$ cat src/rtl/spi_memory_sync.sv
// SPI slave (CPHA 0) bridging a serial header/data stream onto a synchronous word memory port.
// All SPI pins are oversampled by clk; bursts auto-increment the word address.
module spi_memory_sync #(
    parameter int unsigned ADDR_WIDTH   = 15,
    parameter int unsigned DATA_WIDTH   = 8,
    parameter int unsigned READ_LATENCY = 1,
    parameter bit          CPOL         = 1'b0
) (
    input  logic                  clk,
    input  logic                  _reset,
    input  logic                  _select,
    input  logic                  sck,
    input  logic                  mosi,
    output logic                  miso,
    output logic                  miso_oe,
    output logic [ADDR_WIDTH-1:0] addr,
    output logic [DATA_WIDTH-1:0] data_out,
    input  logic [DATA_WIDTH-1:0] data_in,
    output logic                  rd,
    output logic                  wr,
    output logic                  busy
);

    localparam int unsigned HDR_BITS = 8 * ((ADDR_WIDTH + 8) / 8);
    localparam logic [5:0] HDR_LAST  = 6'(HDR_BITS - 1);
    localparam logic [5:0] DATA_LAST = 6'(DATA_WIDTH - 1);
    localparam logic [ADDR_WIDTH-1:0] ADDR_ONE = ADDR_WIDTH'(1);

    localparam logic [1:0] ST_IDLE       = 2'd0;
    localparam logic [1:0] ST_HEADER     = 2'd1;
    localparam logic [1:0] ST_DATA_WRITE = 2'd2;
    localparam logic [1:0] ST_DATA_READ  = 2'd3;

    logic sel_s1, sel_s2, sck_s1, sck_s2, sck_prev, mosi_s1, mosi_s2;
    logic [1:0] flush_q;
    logic armed_q;
    logic [1:0] state_q, state_d;
    logic [5:0] cnt_q;
    logic [HDR_BITS-1:0] hdr_q;
    logic [HDR_BITS-1:0] hdr_next;
    logic [DATA_WIDTH-1:0] shift_q, hold_q, data_out_q;
    logic [DATA_WIDTH-1:0] word_next;
    logic [ADDR_WIDTH-1:0] addr_q;
    logic rd_q, wr_q, rd_pend_q;
    logic sck_edge, lead, trail, capture;

    always_ff @(posedge clk or negedge _reset) begin
        if (!_reset) begin
            sel_s1   <= 1'b1;
            sel_s2   <= 1'b1;
            sck_s1   <= CPOL;
            sck_s2   <= CPOL;
            sck_prev <= CPOL;
            mosi_s1  <= 1'b0;
            mosi_s2  <= 1'b0;
            flush_q  <= 2'b00;
            armed_q  <= 1'b0;
        end else begin
            sel_s1   <= _select;
            sel_s2   <= sel_s1;
            sck_s1   <= sck;
            sck_s2   <= sck_s1;
            sck_prev <= sck_s2;
            mosi_s1  <= mosi;
            mosi_s2  <= mosi_s1;
            flush_q  <= {flush_q[0], 1'b1};
            // A select held low through reset must be seen high before a transfer may start
            armed_q  <= armed_q | (flush_q[1] & sel_s2);
        end
    end

    assign sck_edge  = !sel_s2 && (sck_s2 != sck_prev);
    assign lead      = sck_edge && (sck_s2 != CPOL);
    assign trail     = sck_edge && (sck_s2 == CPOL);
    assign hdr_next  = {hdr_q[HDR_BITS-2:0], mosi_s2};
    assign word_next = {shift_q[DATA_WIDTH-2:0], mosi_s2};

    generate
        if (READ_LATENCY == 0) begin : g_lat0
            assign capture = rd_q;
        end else begin : g_lat
            logic [READ_LATENCY-1:0] rd_dly_q;
            always_ff @(posedge clk or negedge _reset) begin
                if (!_reset) rd_dly_q <= '0;
                else         rd_dly_q <= (rd_dly_q << 1) | READ_LATENCY'(rd_q);
            end
            assign capture = rd_dly_q[READ_LATENCY-1];
        end
    endgenerate

    always_comb begin
        state_d = state_q;
        case (state_q)
            ST_IDLE:   if (armed_q && !sel_s2) state_d = ST_HEADER;
            ST_HEADER: if (lead && cnt_q == HDR_LAST)
                           state_d = hdr_next[HDR_BITS-1] ? ST_DATA_WRITE : ST_DATA_READ;
            default:   ;
        endcase
        if (state_q != ST_IDLE && sel_s2) state_d = ST_IDLE;
    end

    always_ff @(posedge clk or negedge _reset) begin
        if (!_reset) begin
            state_q    <= ST_IDLE;
            cnt_q      <= '0;
            hdr_q      <= '0;
            shift_q    <= '0;
            hold_q     <= '0;
            data_out_q <= '0;
            addr_q     <= '0;
            rd_q       <= 1'b0;
            wr_q       <= 1'b0;
            rd_pend_q  <= 1'b0;
        end else begin
            state_q   <= state_d;
            rd_q      <= 1'b0;
            wr_q      <= 1'b0;
            rd_pend_q <= 1'b0;
            if (wr_q) addr_q <= addr_q + ADDR_ONE;
            if (rd_pend_q && state_d == ST_DATA_READ) rd_q <= 1'b1;
            if (capture) hold_q <= data_in;
            if (state_d != state_q) begin
                cnt_q   <= '0;
                shift_q <= '0;
                if (state_q == ST_HEADER && state_d != ST_IDLE) begin
                    addr_q <= hdr_next[ADDR_WIDTH-1:0];
                    rd_q   <= (state_d == ST_DATA_READ);
                end
            end else begin
                case (state_q)
                    ST_HEADER: begin
                        if (lead) begin
                            hdr_q <= hdr_next;
                            cnt_q <= cnt_q + 6'd1;
                        end
                    end
                    ST_DATA_WRITE: begin
                        if (lead) begin
                            if (cnt_q == DATA_LAST) begin
                                data_out_q <= word_next;
                                wr_q       <= 1'b1;
                                cnt_q      <= '0;
                            end else begin
                                shift_q <= word_next;
                                cnt_q   <= cnt_q + 6'd1;
                            end
                        end
                    end
                    ST_DATA_READ: begin
                        if (lead) begin
                            if (cnt_q == DATA_LAST) begin
                                cnt_q     <= '0;
                                addr_q    <= addr_q + ADDR_ONE;
                                rd_pend_q <= 1'b1;
                            end else begin
                                cnt_q <= cnt_q + 6'd1;
                            end
                        end else if (trail) begin
                            // Word boundary: the prefetched word is already waiting in hold_q
                            shift_q <= (cnt_q == '0) ? hold_q : (shift_q << 1);
                        end
                    end
                    default: ;
                endcase
            end
        end
    end

    assign miso     = (state_q == ST_DATA_READ) ? shift_q[DATA_WIDTH-1] : 1'b0;
    assign miso_oe  = !sel_s2;
    assign busy     = (state_q != ST_IDLE);
    assign addr     = addr_q;
    assign data_out = data_out_q;
    assign rd       = rd_q;
    assign wr       = wr_q;

endmodule

$ cat config.mk
export PLATFORM = ihp-sg13g2
export DESIGN_NAME = spi_memory_sync
export DESIGN_NICKNAME = d
export VERILOG_FILES = /design/src/rtl/spi_memory_sync.sv
export SDC_FILE = /design/constraint.sdc
export NUM_CORES = 1
export LEC_CHECK = 0
export BUFFER_PORTS_ARGS = -buffer_cell sg13g2_buf_2
export CORE_MARGIN = 20
export CORE_UTILIZATION = 25
export DETAILED_ROUTE_END_ITERATION = 6
export HOLD_SLACK_MARGIN = 0.03
export PLACE_DENSITY = 0.4
export SLEW_MARGIN = 20
export SYNTH_ARGS = -nofsm -noshare
export SYNTH_HDL_FRONTEND = slang
export SYNTH_SLANG_ARGS = --single-unit
$ cat constraint.sdc
create_clock -name clk -period 2.5 [get_ports clk]
set_input_delay 0.25 -clock clk [delete_from_list [all_inputs] [get_ports clk]]
set_output_delay 0.25 -clock clk [all_outputs]
set_load 0.02 [all_outputs]
# Yosys cells after proc, flatten, opt, wreduce, memory -nomap -nowiden
# Cells that the tools add are included.
word_totals:
  ff_bits: 76
  output_inout_bits: 28
  in_bits: 13
  wordCells: 93
classes:
  add_sub_neg: 2
  reduce_logical: 20
  eq_ne: 14
  n_mux: 33
  bitwise_logic: 4
op_table:
  columns: ["operator", "n"]
  rows:
  - ["2-to-1 mux 15 bit", 6]
  - ["2-to-1 mux 8 bit", 6]
  - ["2-to-1 mux 6 bit", 4]
  - ["case mux 8 bit (2 select lines)", 1]
  - ["adder 15 x 1 -> 15 bit (second input constant)", 1]
  - ["inequality test 3 bit (second input constant)", 5]
  - ["case mux 6 bit (2 select lines)", 1]
  - ["2-to-1 mux 1 bit", 11]
  - ["logical AND 1 bit", 8]
  - ["adder 6 x 1 -> 6 bit (second input constant)", 1]
  - ["== test 2 bit (second input constant)", 3]
  - ["== test 6 x 3 -> 1 bit (second input constant)", 1]
  - ["== test 6 x 4 -> 1 bit (second input constant)", 1]
  - ["logical NOT 6 bit", 1]
  - ["2-to-1 mux 2 bit", 3]
  - ["AND reduction 3 bit", 2]
  - ["nonzero test 3 bit", 2]
  - ["AND reduction 5 bit", 1]
  - ["case mux 2 bit (2 select lines)", 1]
  - ["AND reduction 4 bit", 1]
  - ["nonzero test 2 bit", 2]
  - ["inequality test 3 x 1 -> 1 bit (second input constant)", 1]
  - ["== test 2 x 1 -> 1 bit (second input constant)", 1]
  - ["logical NOT 2 bit", 1]
  - ["7 further kinds", 8]

# Longest topological paths before layout
# Gate-level depths: netlist (run 1).
logic_depth:
  depth_word: 12
  depth_mapped: 9
  depth_no_buf: 6

# Worst setup path before layout (run 1)
# OpenSTA, ideal clock, no wires.
synth_path:
  path_kind: "register to register"
  from: "reg sel_s2"
  to: "reg hdr_q[12]"
  setup_ns: 0.118
  path_buffers: 3
  stages_incl_launch_ff: 9
  arrival_ns: 1.374
  required_ns: 2.382
  setup_slack_ns: 1.008
  period_less_slack_ns: 1.492
  cell_sequence: "dfrbpq_1 > buf_8 > nand3b_1 > buf_2 > or4_1 > o21ai_1 > nor3_2 > buf_4 > mux2_1"
synth_between:
  elab_chain_cells: 10
  elab_cells_between_ends: 13
  classes_between: "eq/ne (1); mux (4); bitwise (1); reduce/logical (7)"
synth_lines:
  columns: ["item", "line", "rtl"]
  rows:
  - ["start, declared", "34", "logic sel_s1, sel_s2, sck_s1, sck_s2, sck_prev, mosi_s1, mosi_s2;"]
  - ["start signal, assigned", "60", "sel_s2 <= sel_s1;"]
  - ["logical NOT 1 bit", "72, 94", null]
  - ["logical AND 1 bit", "72", "assign sck_edge = !sel_s2 && (sck_s2 != sck_prev);"]
  - ["logical AND 1 bit", "73", "assign lead = sck_edge && (sck_s2 != CPOL);"]
  - ["logical AND 1 bit", "95", "ST_HEADER: if (lead && cnt_q == HDR_LAST)"]
  - ["2-to-1 mux 2 bit", "95", null]
  - ["case mux 2 bit (2 select lines)", "93", "case (state_q)"]
  - ["2-to-1 mux 2 bit", "99", "if (state_q != ST_IDLE && sel_s2) state_d = ST_IDLE;"]
  - ["inequality test 2 bit", "122", "if (state_d != state_q) begin"]
  - ["NOT 1 bit (no source line)", null, null]
  - ["AND reduction 3 bit (no source line) (*)", null, null]
  - ["end signal, assigned", "133", "hdr_q <= hdr_next;"]
  - ["end, declared", "39", "logic [HDR_BITS-1:0] hdr_q;"]
# Every way passes the cells marked *; elsewhere a longest branch is shown, timed or not.
# A chain may end at the register's enable or synchronous reset.

# Final worst setup path (run 1)
layout_path:
  from: "reg sel_s2"
  to: "reg hdr_q[13]"
# Same word-level chain as after synthesis.

==> results.toml, run 1 <==
[status]
status = "finished with violations"
violations = "max-fanout violations"

[sta]
fin_worst_skew_ns = 0.0145
drv_slew = 0
setup_viol_count_final = 0
finalHoldViolations = 0
rsz0062_at_grt = "no"
worst_pin_slew_ns = 0.501
drv_fanout = 1
fmax_mhz = 531
min_period_over_period = 0.754
layout_min_cycle_time_ns = 1.88
fin_tns_setup_ns = 0
relSlewSlack = 0.800

[clock_tree]
cts_resized = 0
clkSlewWorstSetupHoldPaths_ns = 0.03
htree_levels = 4
clk_latency_ns = 0.30
clkSinkCount = 76
cts_tree = "built"
numCtsBuffers = 17
clockRootBuffer = "buf_8"
clk_path_buf_depth = 2

[global_routing]
grt_usage = 0.0414
grt_pass1_wl_mm = 19.3
grt_max_degree = 17
grt_overflow = 0
grt_pass1_vias = 2846
antenna_found_initial = 0

[die]
die_w_um = 203
start_util = 0.257
core_area_sq_um = 25800
taps = 0
die_area_sq_um = 41000
ios = 41
fp.dieH_um = 203
rows = 42

[cells_and_area]
nets = 430
syn_to_final_growth_pct = 18.8
diodes = 0
drive_above_1_share = 0.141
stdcell_count = 419

[power]
leakagePower_nw = 1170
ir_drop_v = 0.0167
powerDensity_nw_per_um2 = 432

[worst_setup_path]
startpoint_type = "flop"
required_ns = 2.68
cp-startpoint = "sel_s2"
worstPathArrival_ns = 2.07
path_max_fanout = 8
criticalPathCategory = "reg -> reg"
max_stage_delay_ns = 0.43
cp_cell_sequence = "nand3b_1 > or4_1 > o21ai_1 > nor3_2 > buf_1 > mux2_1"
r2r_start = "sel_s2"
end_kind = "flop"
cp_slowest_cell = "o21ai_1"

[run]
drv_cap = 0

[detailed_routing]
antenna_left = 0
drt-total-wl_mm = 12.3
routed_via_density = 6.16
drcViolationCount = 0
wl_per_cell_um = 29.3
dr.pass1.iters = 4
via_count = 2581
drtIter0Drc = 128

[placed_design]
placed_cells_incl_taps = 395
port-buffer-count = 40
hpwl_mm = 9.28
place.gp.congestion = 0.503

[yosys]
synth-warning-count = 1
synth-seq-area-share = 0.563
synth-seq-cells = 76
syn-num-nets = 356
synth.avg_cell_area_sq_um = 19.3
synth_cells = 343
ys_types = 31
synth_area_sq_um = 6610

[min_path]
min-delay-path-class = "in -> async"
[path summary, 6_finish.rpt]
check / slack (ns) / to / depth (start not counted)
min in group clk: 0.15 / hold_q[2] / 2
setup reg to reg: 0.62 / hdr_q[13] / 6
hold / removal: 0.15 / hold_q[2] / 1
setup / recovery: 0.62 / hdr_q[13] / 6
max in group asynchronous: 1.81 / shift_q[7] / 3
hold reg to reg: 0.19 / flush_q[1] / 0
[report_power, final]
part	switching, W	internal, W
Clock	0.000400	0.000961
Sequential	0.0000651	0.00173
Combinational	0.000124	0.000112
[stage by stage]
step | worst slack (ns) | area [sq um] | hold slack [ns] | utilization | total power [W]
finish | 0.616 | 7850 | 0.147 | 0.305 | 0.00339
global route | 0.410 | 7850 | 0.133 | 0.305 | 0.00351
CTS | 0.563 | 7820 | 0.0340 | 0.304 | 0.00342
detailed placement | 0.584 | 7030 | 0.184 | 0.273 | 0.00204
global placement | 0.696 | 7030 | 0.185 | 0.273 | 0.00205
floorplan | 1.01 | 6610 | 0.184 | - | 0.00193
[area by class of cell]
class                   count  area, sq um
repair buffers             70          608
multi-input cells         239         2680
tie cells                   1         7.26
clock buffers              17          749
fillers                  1678        17900
clock inverters             4         21.8
flip-flops and latches     76         3720
inverters                  12         65.3
[critical path: cells and delay by family (launching register included)]
| kind | cells | cell delay, ns |
|---|---|---|
| DFF | 1 | 0.20 |
| AOI/OAI and AO/OA | 1 | 0.43 |
| muxes | 1 | 0.17 |
| and+or+nand+nor | 3 | 0.77 |
| buffers and inverters | 1 | 0.19 |
[cell families after synthesis]
group	count (synthesis)	synth area share
and+or+nand+nor	128	0.171
DFF	76	0.563
AOI/OAI and AO/OA	48	0.0730
muxes	42	0.115
buffers and inverters	27	0.0305
xor gates and xnor gates	21	0.0461
other	1	0.00110
[synthesized netlist by cell type, drive strengths merged]
cell type	number	area (sq um)
dfrbpq	76	3720
mux2	42	762
nor2	35	254
nand2	32	232
a21oi	24	218
buf	15	136
nand3	14	127
xor2	14	203
inv	12	65.3
o21ai	12	109
nand2b	11	99.8
nor3	9	96.2
xnor2	7	102
a221oi	6	87.1
nand3b	6	76.2
a22oi	4	43.4
and2	3	27.2
and3	3	38.1
and4	3	43.5
nand4	3	32.7
nor2b	3	27.2
a21o	2	25.4
nor4	2	21.8
or4	2	29.0
or2	1	9.07
or3	1	12.7
tiehi	1	7.26
[repair_timing]
action / 4_1_cts / 5_1_grt
endpoints found under the hold margin: 1 / 2
hold buffers: 1 / 2
setup buffers: 0 / 0
[flip-flops by register name (all words and copies together), names as in the netlist, 2 cells and up]
signal and flops:
data_out 8, addr 15, shift_q 8, cnt_q 6
hdr_q 15, flush_q 2, state_q 2, hold_q 8
[placed cells by master (no fill, tap or decap), drive strengths merged, types with 6 or more instances in the layout]
cell	n
a21oi	24
a221oi	6
buf	84
dfrbpq	76
inv	16
mux2	42
nand2	32
nand2b	11
nand3	14
nand3b	6
nor2	35
nor3	9
o21ai	12
xnor2	7
xor2	14
[metal layers]
layer | vias up | global-route usage | wire length [um]
Metal2 | 1166 | 0.0981 | 6410
Metal1 | 1396 | - | -
Metal4 | 0 | 0 | 129
Metal5 | - | 0 | 0
Metal3 | 19 | 0.0704 | 5730
(Power assumes the default switching activity.)
==> inputs of run 2 (changes only) <==
--- a/config.mk
+++ b/config.mk
@@ -5,12 +5,13 @@
 export SDC_FILE = /design/constraint.sdc
 export NUM_CORES = 1
 export LEC_CHECK = 0
+export ABC_AREA = 1
 export BUFFER_PORTS_ARGS = -buffer_cell sg13g2_buf_2
 export CORE_MARGIN = 20
 export CORE_UTILIZATION = 25
 export DETAILED_ROUTE_END_ITERATION = 6
 export HOLD_SLACK_MARGIN = 0.03
-export PLACE_DENSITY = 0.4
+export PLACE_DENSITY = 0.41
 export SLEW_MARGIN = 20
 export SYNTH_ARGS = -nofsm -noshare
 export SYNTH_HDL_FRONTEND = slang
==> constraint.sdc (replaced) <==
create_clock -name clk -period 1.72 [get_ports clk]
set_input_delay 0.172 -clock clk [delete_from_list [all_inputs] [get_ports clk]]
set_output_delay 0.172 -clock clk [all_outputs]
set_load 0.02 [all_outputs]
==> results.toml, run 2 <==
[sta]
setup_viol_count_final = 0
setup_slack_ns = 0.162
min_period_over_period = 0.906
finalHoldViolations = 0
rsz0062_at_grt = "yes"
drv_fanout = 1
layout_min_cycle_time_ns = 1.56
relSlewSlack = 0.817
drv_slew = 0
fmax_mhz = 642
fin_worst_skew_ns = 0.0136
worst_pin_slew_ns = 0.458

[detailed_routing]
wl_per_cell_um = 23.6
drtIter0Drc = 91
dr.pass1.iters = 4
antenna_left = 0
wl_metal2_mm = 6.41
routed_via_density = 5.69
via_count = 3020
drt-total-wl_mm = 12.6
wl_metal3_mm = 6.04
drcViolationCount = 0
wl_metal4_um = 108

[run]
drv_cap = 0

[die]
start_util = 0.260
fp.dieH_um = 205
die_w_um = 205
ios = 41
die_area_sq_um = 42000
rows = 42
taps = 0
core_area_sq_um = 26100

[status]
status = "finished with violations"
violations = "max-fanout violations"

[yosys]
synth_most_common_cell = "dfrbpq_1"
ys_types = 29
synth-warning-count = 1
synth.avg_cell_area_sq_um = 16.3
synth_area_sq_um = 6790
synth-seq-cells = 76
synth.largest_area_cell = "dfrbpq_1"
synth-seq-area-share = 0.548
synthTopCellsByCount = "dfrbpq_1 (76), o21ai_1 (58), nand2_1 (50), inv_1 (44), nor2_1 (41)"
syn-num-nets = 429
ys_top_cells_by_area = "dfrbpq_1 (55%), o21ai_1 (7.7%), nand2_1 (5.3%)"
synth_cells = 416
synth_top_area_frac = 0.548
synth-main-ff-cell = "dfrbpq_1"

[clock_tree]
clkSinkCount = 76
clk_latency_ns = 0.30
cts_tree = "built"
htree_levels = 4
clkSlewWorstSetupHoldPaths_ns = 0.03
clockRootBuffer = "buf_8"
numCtsBuffers = 17
clk_path_buf_depth = 2

[worst_setup_path]
r2r_start = "cnt_q[0]"
cp_slowest_cell = "dfrbpq_1"
criticalPathCategory = "reg -> reg"
max_stage_delay_ns = 0.20
path_max_fanout = 7
cp_cell_sequence = "nand2_1 > nor2_2 > inv_1 > nor2_2 > nand3_1 > inv_1 > o21ai_1 > nand2_1 > nor2_1 > inv_2 > nor2_1 > nand4_1 > buf_2 > buf_2 > o21ai_1"
startpoint_type = "flop"
worstPathArrival_ns = 1.73
required_ns = 1.89
path_buf_inv = 5
cp_top_family = "simple AND/OR/NAND/NOR gates"
cp-startpoint = "cnt_q[0]"
end_kind = "flop"

[placed_design]
port-buffer-count = 40
hpwl_mm = 9.79
dp_slack_ns = 0.0965
post_dp_cell_area_sq_um = 7430
place.gp.congestion = 0.485

[cells_and_area]
final_cell_mix = "dfrbpq_1 (74), o21ai_1 (58), nand2_1 (48)"
diodes = 0
regArea_sq_um = 3730
fin_area_sq_um = 8490
multi_input_comb_area_sq_um = 2680
nets = 542
syn_to_final_growth_pct = 25.0
fillers = 1742
drive_above_1_share = 0.173
final_common_cell = "dfrbpq_1"

[global_routing]
grt_overflow = 0
grt_max_degree = 17
grt_pass1_wl_mm = 20.0
grt_pass1_vias = 3205
antenna_found_initial = 0
grt_usage = 0.0422

[min_path]
min-delay-path-class = "in -> reg"
hp-start = "data_in[0]"

[power]
powerDensity_nw_per_um2 = 687
ir_drop_v = 0.00680
leakagePower_nw = 1150
run 2: changes by cell type in the layout (fill, tap and decap cells not counted), moves of 10 or more:
cell	before	now
o21ai_1	12	58
a21oi_1	24	38
xor2_1	14	4
nand2_1	32	48
buf_1	27	47
inv_1	16	47
mux2_1	42	17
run 2: path summary, 6_finish.rpt:
kind,end,slack [ns],depth (start not counted)
max reg2reg,data_out[7],0.16,15
min reg2reg,mosi_s2,0.19,0
max,data_out[7],0.16,15
min,hold_q[0],0.07,2
min in group asynchronous,hdr_q[13],0.10,1
max in group asynchronous,addr[3],1.07,3
run 2: timing repair:
item,CTS,global route
hold buffers,3,7
setup endpoints to repair,0,35
hold endpoints to repair,3,7
setup buffers,0,9
gates resized for setup,0,15
run 2: cells by family after synthesis:
family / share of synthesized area
multiplexers: 0.0483
XOR/XNOR: 0.0256
buffers and inverters: 0.0614
flip-flops: 0.548
AND/OR/NAND/NOR: 0.176
AO/OA/AOI/OAI: 0.139
other: 0.00107
run 2: per-stage QoR:
| step | power, W | instances | util | hold WS (ns) | setup TNS [ns] |
|---|---|---|---|---|---|
| final | 0.00584 | 531 | 0.325 | 0.0669 | 0 |
| after floorplan | 0.00350 | 416 | - | 0.184 | 0 |
| after CTS | 0.00586 | 515 | 0.316 | 0.0429 | 0 |
| after global placement | 0.00386 | 491 | 0.284 | 0.185 | 0 |
| after detailed placement | 0.00387 | 491 | 0.284 | 0.185 | 0 |
| after global routing | 0.00612 | 531 | 0.325 | 0.0403 | -0.101 |
run 2: cell type report:
| class | count | share of cell area |
|---|---|---|
| multi-input cells | 277 | 0.315 |
| clock inverters | 4 | 0.00256 |
| tie cells | 1 | 0.000855 |
| inverters | 46 | 0.0301 |
| flip-flops and latches | 76 | 0.439 |
| repair buffers | 110 | 0.124 |
| clock buffers | 17 | 0.0882 |
run 2: per-layer routing:
layer / part of all wire / up-vias / global-route usage
Metal5: 0 / - / 0
Metal1: - / 1662 / -
Metal2: 0.51 / 1336 / 0.0964
Metal3: 0.48 / 22 / 0.0744
Metal4: 0.0086 / 0 / 0
run 2: power by group:
part / switching (W) / total [W] / internal (W)
clock: 0.000564 / 0.00196 / 0.00140
combinational: 0.000584 / 0.00101 / 0.000431
sequential: 0.000141 / 0.00286 / 0.00272
==> inputs of run 3 (changes only) <==
--- a/config.mk
+++ b/config.mk
@@ -7,7 +7,6 @@
 export LEC_CHECK = 0
 export ABC_AREA = 1
 export BUFFER_PORTS_ARGS = -buffer_cell sg13g2_buf_2
-export CORE_MARGIN = 20
 export CORE_UTILIZATION = 25
 export DETAILED_ROUTE_END_ITERATION = 6
 export HOLD_SLACK_MARGIN = 0.03
==> results.toml, run 3 (synthesis gave the netlist of run 2 again) <==
[sta]
worst_pin_slew_ns = 0.275
min_period_over_period = 0.944
relSlewSlack = 0.890
setup_viol_count_final = 0
layout_min_cycle_time_ns = 1.62
drv_slew = 0
fin_tns_setup_ns = 0
finalHoldViolations = 0
drv_fanout = 1
fmax_mhz = 616
rsz0062_at_grt = "yes"
fin_worst_skew_ns = 0.00934

[min_path]
hp-start = "data_in[3]"
min-delay-path-class = "in -> reg"

[global_routing]
grt_usage = 0.0456
grt_pass1_vias = 3182
grt_overflow = 0
grt_pass1_wl_mm = 20.2
grt_max_degree = 17
antenna_found_initial = 0

[die]
start_util = 0.255
taps = 0
fp.dieH_um = 200
core_area_sq_um = 26700
die_w_um = 200
die_area_sq_um = 39900
rows = 43
ios = 41

[worst_setup_path]
criticalPathCategory = "reg -> reg"
path_max_fanout = 4
cp-startpoint = "addr[1]"
cp_slowest_cell = "nand4_1"
crit_top_cell = "nand2_2"
startpoint_type = "flop"
cp_cell_sequence = "nand2_2 > nor3_2 > nand4_1 > nor3_2 > nand3_1 > nor2_2 > nand2_1 > nand2_1 > nand2_2 > buf_1 > a21oi_1 > nand2_2 > nand2_2"
max_stage_delay_ns = 0.21
end_kind = "flop"
worstPathArrival_ns = 1.80
required_ns = 1.90
r2r_start = "addr[1]"

[placed_design]
port-buffer-count = 40
hpwl_mm = 9.70
post_dp_cell_area_sq_um = 7370
place.gp.congestion = 0.464

[detailed_routing]
wl_metal3_mm = 6.11
wl_metal2_mm = 6.68
via_count = 3042
dr.pass1.iters = 4
wl_per_cell_um = 24.2
routed_via_density = 5.73
wl_metal4_um = 73
drtIter0Drc = 117
drcViolationCount = 0
dr.max_layer_used = "Metal4"
drt-total-wl_mm = 12.9
antenna_left = 0

[clock_tree]
cts_tree = "built"
clk_path_buf_depth = 2
clk_latency_ns = 0.30
clockRootBuffer = "buf_8"
clkSlewWorstSetupHoldPaths_ns = 0.03
numCtsBuffers = 17
clkSinkCount = 76
htree_levels = 4

[cells_and_area]
fin_area_sq_um = 8400
diodes = 0
syn_to_final_growth_pct = 23.6
multi_input_comb_area_sq_um = 2690
final_common_cell = "dfrbpq_1"
drive_above_1_share = 0.185
final_util = 0.315
nets = 542
regArea_sq_um = 3720
final_cell_mix = "dfrbpq_1 (75), o21ai_1 (58), buf_2 (52), buf_1 (52)"
fillers = 1794

[power]
leakagePower_nw = 1180
ir_drop_v = 0.0105
powerDensity_nw_per_um2 = 699

[status]
violations = "max-fanout violations"
status = "finished with violations"

[run]
drv_cap = 0
==> run 3: through the flow <==
stage / worst slack (ns) / instances / hold WS (ns) / total power (W)
after floorplan: 0.0830 / 416 / 0.184 / 0.00350
after CTS: 0.0387 / 513 / 0.0404 / 0.00587
after global routing: -0.0891 / 531 / 0.0501 / 0.00617
after detailed placement: 0.0376 / 489 / 0.184 / 0.00386
final: 0.0964 / 531 / 0.0661 / 0.00587
after global placement: 0.0853 / 489 / 0.185 / 0.00387
==> run 3: cell type report <==
class / instances / share of cell area
clock buffers: 17 / 0.0892
clock inverters: 4 / 0.00259
inverters: 46 / 0.0309
multi-input cells: 277 / 0.321
flip-flops and latches: 76 / 0.444
tie cells: 1 / 0.000864
repair buffers: 110 / 0.112
==> run 3: final timing paths <==
kind                        endpoint  slack [ns]  cells past startpoint
setup / recovery            addr[13]         0.1                     13
setup reg to reg            addr[13]         0.1                     13
hold / removal             hold_q[3]        0.07                      2
max in group asynchronous    addr[9]        1.05                      3
hold reg to reg               sck_s2        0.19                      0
min in group asynchronous   addr[10]        0.17                      1
==> run 3: worst max-delay path: cells and delay by family, from the launching register on <==
| kind | cells | cell delay, ns |
|---|---|---|
| AOI/OAI and AO/OA | 1 | 0.09 |
| buffers and inverters | 1 | 0.08 |
| and+or+nand+nor | 11 | 1.13 |
| DFF | 1 | 0.20 |
==> run 3: metal layers <==
| metal | track usage | vias to the layer above |
|---|---|---|
| Metal3 | 0.0800 | 18 |
| Metal5 | 0 | - |
| Metal1 | - | 1667 |
| Metal4 | 0 | 0 |
| Metal2 | 0.105 | 1357 |
==> run 3: report_power, final <==
group | total (W) | internal [W] | switching [W]
registers | 0.00286 | 0.00272 | 0.000141
clock network | 0.00198 | 0.00140 | 0.000581
logic | 0.00104 | 0.000431 | 0.000605
total | 0.00587 | 0.00454 | 0.00133
==> run 3: timing repair <==
item,CTS,global route
setup endpoints to repair,0,29
setup buffers,0,18
endpoints found under the hold margin,3,0
resized for setup,0,21
hold buffers,3,0
